## src/rtl/cascade_counter_updn_if.sv

```systemverilog
// ---------------------------------------------------------------------------
// cascade_counter_updn_if
// Bundles the control, load-data and status signals of one cascaded
// up/down counter instance. Clock and reset stay plain ports on the counter.
//
//   load    : synchronous parallel load request
//   en      : count enable (chain from the previous instance's Co)
//   up      : direction, 1 = up, 0 = down
//   Da, Db  : low / high stage load values
//   qa, qb  : low / high stage registered counts
//   Co      : combinational carry (up) or borrow (down)
//   wrap    : sticky full-range wrap flag
//   ld_err  : one-cycle pulse when a load value was clamped
//
// master drives the controls and watches the status; slave is the counter.
// ---------------------------------------------------------------------------
interface cascade_counter_updn_if #(
  parameter int WA = 4,
  parameter int WB = 3
);

  logic          load;
  logic          en;
  logic          up;
  logic [WA-1:0] Da;
  logic [WB-1:0] Db;
  logic [WA-1:0] qa;
  logic [WB-1:0] qb;
  logic          Co;
  logic          wrap;
  logic          ld_err;

  modport master (
    output load, en, up, Da, Db,
    input  qa, qb, Co, wrap, ld_err
  );

  modport slave (
    input  load, en, up, Da, Db,
    output qa, qb, Co, wrap, ld_err
  );

endinterface

```

## src/rtl/cascade_counter_updn.sv

```systemverilog
// ---------------------------------------------------------------------------
// cascade_counter_updn
// Two-stage cascaded modular counter. The low stage qa counts modulo MODA,
// the high stage qb counts modulo MODB and advances only when qa wraps.
// Supports synchronous clamped parallel load, count enable, up/down
// direction, a combinational carry/borrow out and a sticky wrap flag.
//
// Ports:
//   clk   : rising-edge clock
//   clrn  : synchronous active-high reset (highest priority)
//   bus   : slave side of cascade_counter_updn_if
//           (load, en, up, Da, Db in; qa, qb, Co, wrap, ld_err out)
//
// Edge priority: clrn > load > en; with none active everything holds.
// ---------------------------------------------------------------------------
module cascade_counter_updn #(
  parameter int WA   = 4,
  parameter int WB   = 3,
  parameter int MODA = 10,
  parameter int MODB = 6
) (
  input logic clk,
  input logic clrn,
  cascade_counter_updn_if.slave bus
);

  // Top values of each stage, plus the moduli held one bit wider so that a
  // full power-of-two modulus is representable for the load clamp compare.
  localparam logic [WA-1:0] AMAX  = WA'(MODA - 1);
  localparam logic [WB-1:0] BMAX  = WB'(MODB - 1);
  localparam logic [WA:0]   MODAW = (WA + 1)'(MODA);
  localparam logic [WB:0]   MODBW = (WB + 1)'(MODB);

  logic [WA-1:0] qa;
  logic [WB-1:0] qb;
  logic          wrap;
  logic          ld_err;

  logic [WA-1:0] qa_next;
  logic [WB-1:0] qb_next;
  logic [WA-1:0] da_clamped;
  logic [WB-1:0] db_clamped;
  logic          a_clamp;
  logic          b_clamp;
  logic          tc;
  logic          co;

  // Terminal state depends on direction, so Co follows up with no delay.
  always_comb begin
    tc = 1'b0;
    if (bus.up) begin
      tc = (qa == AMAX) && (qb == BMAX);
    end else begin
      tc = (qa == '0) && (qb == '0);
    end
  end

  // Reset and load both suppress the carry in the same cycle.
  assign co = bus.en & tc & ~bus.load & ~clrn;

  // Out-of-range load values saturate to the stage top value.
  always_comb begin
    a_clamp    = !({1'b0, bus.Da} < MODAW);
    b_clamp    = !({1'b0, bus.Db} < MODBW);
    da_clamped = a_clamp ? AMAX : bus.Da;
    db_clamped = b_clamp ? BMAX : bus.Db;
  end

  // One count step. qb only moves when qa passes through its wrap point.
  always_comb begin
    qa_next = qa;
    qb_next = qb;
    if (bus.up) begin
      if (qa != AMAX) begin
        qa_next = qa + WA'(1);
      end else begin
        qa_next = '0;
        qb_next = (qb == BMAX) ? '0 : qb + WB'(1);
      end
    end else begin
      if (qa != '0) begin
        qa_next = qa - WA'(1);
      end else begin
        qa_next = AMAX;
        qb_next = (qb == '0) ? BMAX : qb - WB'(1);
      end
    end
  end

  // State registers. ld_err is rewritten on every non-reset edge so that it
  // can only ever be a single-cycle pulse following a clamped load.
  always_ff @(posedge clk) begin
    if (clrn) begin
      qa     <= '0;
      qb     <= '0;
      wrap   <= 1'b0;
      ld_err <= 1'b0;
    end else if (bus.load) begin
      qa     <= da_clamped;
      qb     <= db_clamped;
      wrap   <= 1'b0;
      ld_err <= a_clamp | b_clamp;
    end else if (bus.en) begin
      qa     <= qa_next;
      qb     <= qb_next;
      ld_err <= 1'b0;
      if (co) begin
        wrap <= 1'b1;
      end
    end else begin
      ld_err <= 1'b0;
    end
  end

  assign bus.qa     = qa;
  assign bus.qb     = qb;
  assign bus.Co     = co;
  assign bus.wrap   = wrap;
  assign bus.ld_err = ld_err;

endmodule

```

## src/flat_wrapper.sv

```systemverilog
// flat-port wrapper written by rule: the top's interface ports become plain ports
module cascade_counter_updn_flat 
#(
  parameter int WA   = 4,
  parameter int WB   = 3,
  parameter int MODA = 10,
  parameter int MODB = 6
)
  (clk, clrn, bus_load, bus_en, bus_up, bus_Da, bus_Db, bus_qa, bus_qb, bus_Co, bus_wrap, bus_ld_err);
  cascade_counter_updn_if #(.WA(WA), .WB(WB)) bus_i ();
  input logic clk;
  input logic clrn;
  input wire logic [$bits(bus_i.load)-1:0] bus_load;
  input wire logic [$bits(bus_i.en)-1:0] bus_en;
  input wire logic [$bits(bus_i.up)-1:0] bus_up;
  input wire logic [$bits(bus_i.Da)-1:0] bus_Da;
  input wire logic [$bits(bus_i.Db)-1:0] bus_Db;
  output wire logic [$bits(bus_i.qa)-1:0] bus_qa;
  output wire logic [$bits(bus_i.qb)-1:0] bus_qb;
  output wire logic [$bits(bus_i.Co)-1:0] bus_Co;
  output wire logic [$bits(bus_i.wrap)-1:0] bus_wrap;
  output wire logic [$bits(bus_i.ld_err)-1:0] bus_ld_err;
  assign bus_i.load = bus_load;
  assign bus_i.en = bus_en;
  assign bus_i.up = bus_up;
  assign bus_i.Da = bus_Da;
  assign bus_i.Db = bus_Db;
  assign bus_qa = bus_i.qa;
  assign bus_qb = bus_i.qb;
  assign bus_Co = bus_i.Co;
  assign bus_wrap = bus_i.wrap;
  assign bus_ld_err = bus_i.ld_err;
  cascade_counter_updn #(.WA(WA), .WB(WB), .MODA(MODA), .MODB(MODB)) u_core (.clk(clk), .clrn(clrn), .bus(bus_i));
endmodule
```

## config.mk

```make
export PLATFORM = asap7
export DESIGN_NAME = cascade_counter_updn_flat
export DESIGN_NICKNAME = d
export VERILOG_FILES = /design/src/rtl/cascade_counter_updn_if.sv /design/src/rtl/cascade_counter_updn.sv /design/src/flat_wrapper.sv
export SDC_FILE = /design/constraint.sdc
export NUM_CORES = 1
export LEC_CHECK = 0
export ABC_CLOCK_PERIOD_IN_PS = 260
export BUFFER_PORTS_ARGS = -buffer_cell BUFx2_ASAP7_75t_R
export CORE_MARGIN = 1.2
export CORE_UTILIZATION = 53
export CORNER = TC
export DETAILED_ROUTE_END_ITERATION = 16
export PLACE_DENSITY = 0.88
export SLEW_MARGIN = 20
export SYNTH_ARGS = -nofsm -noshare
export SYNTH_HDL_FRONTEND = slang
export SYNTH_SLANG_ARGS = --single-unit
```

## constraint.sdc

```tcl
# times in ps, capacitances in fF
create_clock -name clk -period 260 [get_ports clk]
set_input_delay 52 -clock clk [delete_from_list [all_inputs] [get_ports clk]]
set_output_delay 52 -clock clk [all_outputs]
set_load 5 [all_outputs]
```

==> impl_metrics.env, run 1 <==
export IMPL_clock_path_buffers=2
export IMPL_gp_congestion=0.493
export IMPL_boundaryPins=22
export IMPL_fp_dieArea_sq_um=49.1
export IMPL_die_w_microns=7.01
export IMPL_rsz0062_at_grt="true"
export IMPL_worstReg2RegEnd="u_core.bus.qb[0]"
export IMPL_wl_per_cell_microns=1.54
export IMPL_required_ps=208
export IMPL_start_util_pct=57.4
export IMPL_regToRegStartpoint="u_core.bus.qa[3]"
export IMPL_yosys_area_top_type_share_pct=23.3
export IMPL_routed_top_layer="M5"
export IMPL_yosysWarnings=1
export IMPL_dpl_hpwl_microns=193
export IMPL_clock_latency_ps=39
export IMPL_ys_seq_area_share_pct=23.3
export IMPL_grt_overflow=0
export IMPL_clk_pin_slew_worst_paths_ps=19
export IMPL_holdBufCountCts=0
export IMPL_drt_first_pass_iters=4
export IMPL_crit_start="u_core.bus.qa[0]"
export IMPL_design_area_sq_um=14.7
export IMPL_antennaDiodeCount=0
export IMPL_num_vias=1041
export IMPL_grt_max_degree=9
export IMPL_port_buffers=21
export IMPL_synthesis_nets=109
export IMPL_worstMarginPinSlew_ps=54.4
export IMPL_cp_cell_sequence="INVx5 > AND3x1 > OA21x2 > AND4x2 > BUFx6f"
export IMPL_chipHeight_microns=7.01
export IMPL_critPathArrivalTime_ps=236
export IMPL_syn_avg_cell_area_sq_um=0.116
export IMPL_cts_tree="done"
export IMPL_wl_m4_microns=23
export IMPL_synth_area_top_cells="DFFHQNx1 23%, AND3x1 8.6%, XNOR2x2 7.1%, AO21x1 7.0%, OA211x2 6.2%"
export IMPL_syn_inst=97
export IMPL_hold_class="input pin to flip-flop"
export IMPL_area_growth_pct=31.1
export IMPL_grt_pass1_wl_microns=404
export IMPL_holdPathStages=2
export IMPL_drt_iter0_drc=19
export IMPL_final_setup_viol_count=1
export IMPL_routed_wl_microns=251
export IMPL_vias_per_cell=6.39
export IMPL_synth_most_common_cell="AND3x1"
export IMPL_critical_path_class="flip-flop to output port"
export IMPL_crit_slowest_cell="DFFHQNx2"
export IMPL_std_cell_rows=16
export IMPL_ir_worst_vdd_uv=3400
export IMPL_dr_wl_m3_microns=116
export IMPL_drv_slew=0
export IMPL_drc=0
export IMPL_grt_pass1_vias=928
export IMPL_min_to="u_core.bus.qa[3]"
export IMPL_cp_slowest_stage_delay_ps=76
export IMPL_path_buf_inv=2
export IMPL_async_reset_ff_share_pct=0
export IMPL_synth_commonest_cells="11 x AND3x1, 9 x AO21x1, 9 x DFFHQNx1"
export IMPL_crit_family="flip-flops"
export IMPL_maxCapViolations=0
export IMPL_post_route_period_util_pct=111
export IMPL_worstRegToRegCells=7
export IMPL_cts_sinks=9
export IMPL_crit_path_start_kind="flip-flop"
export IMPL_hp_start="clrn"
export IMPL_leakage_uw=0.0132
export IMPL_crit_path_end_kind="output port"
export IMPL_wl_m2_microns=97
export IMPL_status="finished, violations left"
export IMPL_syn_area_sq_um=11.2
export IMPL_cts_buffers=3
export IMPL_clock_skew_ps=2.24
export IMPL_synth_seq_cells=9
export IMPL_violations="negative setup slack"
export IMPL_worst_slack_ps=-28.1
export IMPL_core_area_sq_um=19.6
export IMPL_ant_nets=0
export IMPL_fmax_mhz=3470
export IMPL_htreeDepth=1
export IMPL_finalCriticalPeriod_ps=288
export IMPL_ys_flop_type="DFFHQNx1"
export IMPL_hold_viol=0
export IMPL_fin_util_pct=75.2
export IMPL_critPathMaxFanout=5
export IMPL_layout_drive_gt1_share_pct=52.7
export IMPL_num_nets_final=144
export IMPL_cts_root_buf="BUFx2"
export IMPL_grt_total_usage_pct=6.35
export IMPL_synth_largest_area_cell="DFFHQNx1"
export IMPL_power_density_nw_per_um2=9530
export IMPL_rrSetupSlack_ps=34
export IMPL_relSlewSlack_pct=83.0
export IMPL_ys_types=27
export IMPL_place_area_sq_um=13.9
==> cells by family after synthesis <==
| group | count (synthesis) | synth area share, % |
|---|---|---|
| AND/OR/NAND/NOR | 37 | 29.7 |
| AO/OA/AOI/OAI | 27 | 26.8 |
| buffers and inverters | 19 | 13.0 |
| flip-flops | 9 | 23.3 |
| XOR/XNOR | 5 | 7.13 |
==> sequential cells by signal (all words and copies together) (netlist names) <==
name,count
u_core.bus.qa,4
u_core.bus.ld_err,1
u_core.bus.wrap,1
u_core.bus.qb,3
==> worst max path at each step <==
stage	cells past startpoint	slack, ps	end
after global routing	6	-35	bus_Co
after CTS	5	-26	bus_Co
final	5	-28	bus_Co
after global placement	6	10	bus_Co
after detailed placement	6	7	bus_Co
after floorplan	4	14	bus_Co
==> placed cells by master (no fill, tap or decap), drive strengths merged, types with 4 or more instances in the layout <==
cell	count
OR3	4
AND3	11
NAND2	5
INV	13
XNOR2	5
DFFHQN	9
AND2	5
OA211	6
BUF	40
OA21	5
NOR2	7
AO21	9
==> timing repair <==
| action | in CTS | in global routing |
|---|---|---|
| endpoints found under the setup margin | 1 | 1 |
| cloned | 0 | 0 |
| gates resized for setup | 4 | 0 |
| setup buffers | 3 | 2 |
| pin swaps | 2 | 0 |
==> stage by stage <==
step / power [uW] / TNS, ps / instances / hold WS, ps / setup WS (ps)
2_1_floorplan: 96.0 / 0 / 97 / 50.1 / 13.6
3_3_place_gp: 108 / 0 / 154 / 67.7 / 9.63
3_5_place_dp: 108 / 0 / 154 / 69.3 / 7.45
4_1_cts: 140 / -26.5 / 161 / 30.5 / -26.5
5_1_grt: 145 / -34.6 / 163 / 31.6 / -34.6
6_report: 140 / -28.1 / 163 / 30.3 / -28.1
==> layer usage <==
| metal | global-route usage, % | up-vias |
|---|---|---|
| M5 | 3.62 | 0 |
| M2 | 14.0 | 537 |
| M7 | 0 | - |
| M3 | 12.0 | 78 |
| M6 | 0 | 0 |
| M1 | - | 411 |
| M4 | 1.43 | 15 |
==> cell type report <==
class / count / area (sq um)
sequential: 9 / 2.64
timing repair buffer: 36 / 2.97
fill: 108 / 4.86
tap: 32 / 0.933
inverter: 13 / 0.744
clock buffer: 4 / 0.292
multi-input combinational: 69 / 7.16
==> power breakdown <==
group / total, uW / internal, uW / switching (uW)
registers: 48.4 / 45.1 / 3.29
clock network: 30.6 / 15.6 / 15.1
logic: 61.5 / 31.8 / 29.7
total: 140 / 92.4 / 48.0
(Power assumes the default switching activity.)
==> run 2, diff against run 1 <==
Settings changed: CORE_ASPECT_RATIO set to 0.8, PLACE_DENSITY 0.88 to 0.8.
==> run 2 against run 1 <==
Net effect: the run still ends with negative setup slack unresolved; global-route usage up 0.17 points; worst hold slack worse by 2.1 ps; first-iteration DRC count up 47%; sequential power up 2%; register-to-register slack worse by 10 ps; clock power about the same; via count down 4.4%; setup slack better by 0.18 ps; largest cell class unchanged; clock skew up 0.21 ps; highest routed layer unchanged.
==> impl_metrics.env, run 2 (synthesized netlist as in run 1, its figures left out) <==
export IMPL_critical_path_class="flip-flop to output port"
export IMPL_power_uw=140
export IMPL_fillCellCount=124
export IMPL_htreeDepth=1
export IMPL_power_density_nw_per_um2=9690
export IMPL_crit_path_start_kind="flip-flop"
export IMPL_hold_viol=0
export IMPL_holdPathStages=2
export IMPL_switchingPower_uw=48.0
export IMPL_worst_slack_ps=-27.9
export IMPL_drt_first_pass_iters=3
export IMPL_hp_start="clrn"
export IMPL_area_growth_pct=28.1
export IMPL_clock_latency_ps=39
export IMPL_crit_slowest_cell="DFFHQNx2"
export IMPL_fp_dieArea_sq_um=49.2
export IMPL_status="finished, violations left"
export IMPL_wl_per_cell_microns=1.59
export IMPL_layout_common_cells="24 x BUFx2, 13 x BUFx3, 11 x AND3x1"
export IMPL_worstReg2RegEnd="u_core.bus.qa[2]"
export IMPL_dpl_hpwl_microns=202
export IMPL_ant_nets=0
export IMPL_vias_per_cell=6.34
export IMPL_cts_sinks=9
export IMPL_largest_register="u_core.bus.qa"
export IMPL_routed_wl_microns=249
export IMPL_crit_path_end_kind="output port"
export IMPL_final_setup_viol_count=1
export IMPL_violations="negative setup slack"
export IMPL_path_buf_inv=2
export IMPL_ir_worst_vdd_uv=3630
export IMPL_cts_buffers=3
export IMPL_register_area_sq_um=2.65
export IMPL_post_route_period_util_pct=111
export IMPL_multi_input_area_sq_um=7.16
export IMPL_rrSetupSlack_ps=24
export IMPL_switching_share_pct=34.4
export IMPL_gp_congestion=0.546
export IMPL_reg_top3="u_core.bus.qa: 4 flops, u_core.bus.qb: 3 flops"
export IMPL_core_area_sq_um=19.2
export IMPL_critPathArrivalTime_ps=236
export IMPL_critPathMaxFanout=4
export IMPL_leakage_uw=0.0128
export IMPL_antennaDiodeCount=0
export IMPL_finalCriticalPeriod_ps=288
export IMPL_required_ps=208
export IMPL_drv_slew=0
export IMPL_worstMarginPinSlew_ps=54.9
export IMPL_relSlewSlack_pct=82.8
export IMPL_wl_m4_microns=28
export IMPL_p_seq_share_pct=35.3
export IMPL_start_util_pct=58.6
export IMPL_maxCapViolations=0
export IMPL_grt_overflow=0
export IMPL_dr_wl_m3_microns=105
export IMPL_worstRegToRegCells=6
export IMPL_grt_pass1_vias=911
export IMPL_clk_pin_slew_worst_paths_ps=19
export IMPL_grt_max_degree=9
export IMPL_grt_pass1_wl_microns=403
export IMPL_die_w_microns=7.55
export IMPL_cp_slowest_stage_delay_ps=77
export IMPL_p_comb_share_pct=42.8
export IMPL_clock_skew_ps=2.45
export IMPL_cp_cell_sequence="INVx6 > AND3x1 > OA21x2 > AND4x2 > BUFx6f"
export IMPL_grt_total_usage_pct=6.52
export IMPL_layout_drive_gt1_share_pct=52.7
export IMPL_hold_class="input pin to flip-flop"
export IMPL_regToRegStartpoint="u_core.bus.qa[0]"
export IMPL_wl_m2_microns=104
export IMPL_fmax_mhz=3470
export IMPL_holdBufCountCts=0
export IMPL_cts_tree="done"
export IMPL_std_cell_rows=14
export IMPL_chipHeight_microns=6.52
export IMPL_rsz0062_at_grt="true"
export IMPL_num_vias=995
export IMPL_drc=0
export IMPL_final_common_cell="BUFx2"
export IMPL_hold_slack_ps=28.2
export IMPL_clock_path_buffers=2
export IMPL_cts_root_buf="BUFx2"
export IMPL_port_buffers=21
export IMPL_p_clk_share_pct=21.9
export IMPL_internal_power_uw=91.6
export IMPL_min_to="u_core.bus.qa[3]"
export IMPL_finalSetupTns_ps=-27.9
export IMPL_drt_iter0_drc=28
export IMPL_num_nets_final=142
export IMPL_crit_family="flip-flops"
export IMPL_largest_reg_flops=4
export IMPL_boundaryPins=22
-- run 2: per-layer routing --
metal | global-route usage [%] | part of all wire, % | vias to the layer above
M7 | 0 | 0 | -
M1 | - | - | 407
M2 | 14.7 | 42 | 511
M4 | 2.99 | 11 | 11
M5 | 3.00 | 4.4 | 0
M6 | 0 | 0 | 0
M3 | 11.4 | 42 | 66
-- run 2: area by class of cell --
| class | count | share of cell area [%] |
|---|---|---|
| Sequential cell | 9 | 18.4 |
| Inverter | 13 | 5.16 |
| Tap cell | 28 | 5.67 |
| Clock buffer | 4 | 2.02 |
| Timing Repair Buffer | 34 | 19.0 |
| Multi-Input combinational cell | 69 | 49.7 |
-- run 2: worst max-delay path by stage --
stage / startpoint / depth (start not counted) / to / slack, ps
after global placement: bus_up / 6 / bus_Co / 5
after global routing: u_core.bus.qa[3] / 5 / bus_Co / -35
after floorplan: u_core.bus.qb[0] / 4 / bus_Co / 14
after CTS: u_core.bus.qa[3] / 5 / bus_Co / -28
after detailed placement: bus_up / 6 / bus_Co / 3
final: u_core.bus.qa[3] / 5 / bus_Co / -28
-- run 2: through the flow --
step	setup slack [ps]	util (%)	cell area (sq um)	instances
5_1_grt	-35.4	75.1	14.4	157
3_5_place_dp	2.78	71.7	13.7	150
4_1_cts	-28.2	74.6	14.3	156
3_3_place_gp	4.95	71.7	13.7	150
2_1_floorplan	13.6	-	11.2	97
6_report	-27.9	75.1	14.4	157
-- run 2: repair_timing --
action	in CTS	in global routing
endpoints found under the setup margin	1	1
setup buffers	2	1
pin swaps	0	1
resized for setup	5	0
-- run 2: power by group through the flow --
stage,Clock [uW],Sequential [uW],Combinational [uW]
2_1_floorplan,0,48.9,47.1
3_3_place_gp,0,50.6,56.9
3_5_place_dp,0,50.6,57.4
4_1_cts,31.2,49.3,58.9
5_1_grt,33.1,49.4,62.4
6_report,30.6,49.3,59.7
==> run 3, diff against run 2 <==
Settings changed: ABC_AREA set to 1, CORE_ASPECT_RATIO 0.8 to 1.4, CORE_UTILIZATION 53 to 55, PLACE_DENSITY 0.8 to 0.81.
==> run 3 against run 2 <==
Net effect: the run still ends with negative setup slack unresolved; core utilization up 1.2 points; clock-buffer cell count unchanged; flip-flop and latch count unchanged; sequential power down 2%; critical endpoint unchanged.
==> impl_metrics.env, run 3 <==
export IMPL_cts_tree="done"
export IMPL_p_seq_share_pct=29.6
export IMPL_finalCriticalPeriod_ps=275
export IMPL_power_density_nw_per_um2=8950
export IMPL_core_area_sq_um=23.9
export IMPL_routed_top_layer="M5"
export IMPL_regToRegStartpoint="u_core.bus.qa[0]"
export IMPL_critical_path_class="flip-flop to output port"
export IMPL_clock_skew_ps=2.06
export IMPL_cts_buffers=3
export IMPL_synthesis_nets=139
export IMPL_synth_area_top_cells="DFFHQNx1 19%, AOI21x1 14%, NAND2x1 9.9%, NOR2x1 8.0%, OAI21x1 5.8%"
export IMPL_crit_slowest_cell="DFFHQNx1"
export IMPL_layout_common_cells="24 x BUFx2, 19 x BUFx3, 17 x AOI21x1"
export IMPL_worstMarginPinSlew_ps=43.8
export IMPL_drt_first_pass_iters=2
export IMPL_required_ps=208
export IMPL_clk_pin_slew_worst_paths_ps=20
export IMPL_grt_pass1_vias=1225
export IMPL_critPathMaxFanout=3
export IMPL_yosysWarnings=1
export IMPL_cts_sinks=9
export IMPL_switching_share_pct=40.8
export IMPL_post_place_ws_ps=21.2
export IMPL_reg_top3="u_core.bus.qa: 4 flops, u_core.bus.qb: 3 flops"
export IMPL_grt_pass1_wl_microns=483
export IMPL_rsz0062_at_grt="true"
export IMPL_cp_cell_sequence="BUFx3 > NOR2x2 > AOI21x1 > OR3x1 > NOR2x1 > BUFx3"
export IMPL_wl_m4_microns=17
export IMPL_fin_util_pct=76.3
export IMPL_ys_seq_area_share_pct=18.6
export IMPL_chipHeight_microns=8.40
export IMPL_num_vias=1160
export IMPL_std_cell_rows=21
export IMPL_syn_inst=127
export IMPL_synth_most_common_cell="AOI21x1"
export IMPL_final_setup_viol_count=1
export IMPL_cts_root_buf="BUFx2"
export IMPL_worstReg2RegEnd="u_core.bus.qa[1]"
export IMPL_maxCapViolations=0
export IMPL_crit_top_cell="BUFx3"
export IMPL_clock_latency_ps=40
export IMPL_synth_largest_area_cell="DFFHQNx1"
export IMPL_start_util_pct=59.2
export IMPL_worst_slack_ps=-14.9
export IMPL_drt_iter0_drc=16
export IMPL_drc=0
export IMPL_routed_wl_microns=289
export IMPL_ys_flop_type="DFFHQNx1"
export IMPL_dr_wl_m3_microns=168
export IMPL_holdBufCountCts=0
export IMPL_internal_power_uw=96.6
export IMPL_area_growth_pct=28.9
export IMPL_gp_congestion=0.477
export IMPL_layout_drive_gt1_share_pct=44.6
export IMPL_hp_start="clrn"
export IMPL_grt_max_degree=10
export IMPL_switchingPower_uw=66.5
export IMPL_ir_worst_vdd_uv=3490
export IMPL_antennaDiodeCount=0
export IMPL_post_route_period_util_pct=106
export IMPL_worstRegToRegCells=7
export IMPL_grt_total_usage_pct=6.96
export IMPL_synth_commonest_cells="17 x AOI21x1, 16 x NAND2x1, 15 x INVx1"
export IMPL_wl_m2_microns=82
export IMPL_ys_types=24
export IMPL_syn_area_sq_um=14.1
export IMPL_boundaryPins=22
export IMPL_port_buffers=21
export IMPL_cp_slowest_stage_delay_ps=60
export IMPL_wl_per_cell_microns=1.39
export IMPL_status="finished, violations left"
export IMPL_rrSetupSlack_ps=43
export IMPL_p_comb_share_pct=50.9
export IMPL_synth_seq_cells=9
export IMPL_yosys_area_top_type_share_pct=18.6
export IMPL_fillCellCount=155
export IMPL_grt_overflow=0
export IMPL_holdPathStages=4
export IMPL_clock_path_buffers=2
export IMPL_ant_nets=0
export IMPL_min_to="u_core.bus.qb[2]"
export IMPL_htreeDepth=1
export IMPL_async_reset_ff_share_pct=0
export IMPL_die_w_microns=6.69
export IMPL_hold_viol=0
export IMPL_hold_class="input pin to flip-flop"
export IMPL_syn_avg_cell_area_sq_um=0.111
export IMPL_violations="negative setup slack"
export IMPL_fp_dieArea_sq_um=56.1
export IMPL_fmax_mhz=3640
export IMPL_vias_per_cell=5.58
export IMPL_p_clk_share_pct=19.5
export IMPL_drv_slew=0
export IMPL_crit_path_start_kind="flip-flop"
export IMPL_largest_register="u_core.bus.qa"
export IMPL_largest_reg_flops=4
export IMPL_final_common_cell="BUFx2"
export IMPL_leakage_uw=0.0151
export IMPL_critPathArrivalTime_ps=223
export IMPL_dpl_hpwl_microns=242
export IMPL_crit_path_end_kind="output port"
export IMPL_relSlewSlack_pct=86.3
export IMPL_num_nets_final=179
run 3: changes by cell type in the layout (fill, tap and decap cells not counted), sizes merged, moves of 3 or more:
cell   delta
NAND2    +14
BUF       +6
AOI21    +16
INV       +9
AND4      -3
XOR2      +3
AO221     -3
AND3      -8
NOR2     +11
OA211     -6
XNOR2     -5
OAI21     +7
run 3: metrics by stage:
| stage | area, sq um | setup TNS, ps | std cells | power, uW | hold WS [ps] |
|---|---|---|---|---|---|
| 3_5_place_dp | 17.1 | 0 | 195 | 127 | 53.5 |
| 6_report | 18.2 | -14.9 | 208 | 163 | 44.6 |
| 4_1_cts | 18.2 | -12.5 | 208 | 163 | 44.7 |
| 2_1_floorplan | 14.1 | 0 | 127 | 113 | 51.6 |
| 5_1_grt | 18.2 | -24.4 | 208 | 169 | 45.6 |
| 3_3_place_gp | 17.1 | 0 | 195 | 125 | 52.7 |
run 3: how the worst max path moves through the flow:
stage,startpoint,end,cells past startpoint
6_report,u_core.bus.qb[0],bus_Co,6
5_1_grt,u_core.bus.qb[0],bus_Co,6
4_1_cts,u_core.bus.qa[1],bus_Co,8
3_5_place_dp,u_core.bus.qa[1],bus_Co,8
3_3_place_gp,u_core.bus.qa[1],bus_Co,8
2_1_floorplan,u_core.bus.qa[1],bus_Co,6
run 3: layout make-up:
| cell class | instances | area [sq um] | area share (%) |
|---|---|---|---|
| well taps | 42 | 1.22 | 6.72 |
| clock buffers | 4 | 0.292 | 1.60 |
| flip-flops and latches | 9 | 2.62 | 14.4 |
| inverters | 22 | 1.18 | 6.48 |
| multi-input cells | 91 | 9.64 | 52.9 |
| repair buffers | 40 | 3.27 | 17.9 |
run 3: routing by layer:
metal  track usage, %  up-vias
M7                  0        -
M6                  0        0
M5               4.08        0
M4               2.08       19
M3               16.9       56
M2               10.3      607
M1                  -      478
run 3: critical path: cells and delay by family (launching register included):
family / cells / cell delay [ps]
flip-flops: 1 / 60
AND/OR/NAND/NOR: 3 / 57
buffers and inverters: 2 / 51
AO/OA/AOI/OAI: 1 / 13
run 3: cells by family (layout without fill, tap and decap cells):
kind of cell,after synthesis,count (layout),share of synthesized area [%]
AO/OA/AOI/OAI,37,37,28.5
XOR/XNOR,3,3,3.40
buffers and inverters,27,66,13.7
flip-flops,9,9,18.6
AND/OR/NAND/NOR,51,51,35.9
run 3: power groups by stage:
| stage | clock, uW | sequential, uW | combinational [uW] |
|---|---|---|---|
| finish | 31.8 | 48.3 | 83.1 |
| global route | 33.2 | 48.5 | 86.9 |
| floorplan | 0 | 50.8 | 61.9 |
| CTS | 31.8 | 48.3 | 83.1 |
| detailed placement | 0 | 50.1 | 76.4 |
| global placement | 0 | 50.0 | 75.5 |
run 3: what timing repair did:
item / 4_1_cts / 5_1_grt
setup endpoints to repair: 1 / 1
gates resized for setup: 3 / 0
setup buffers: 9 / 0
endpoints found under the hold margin: 0 / 0
pin swaps: 5 / 2
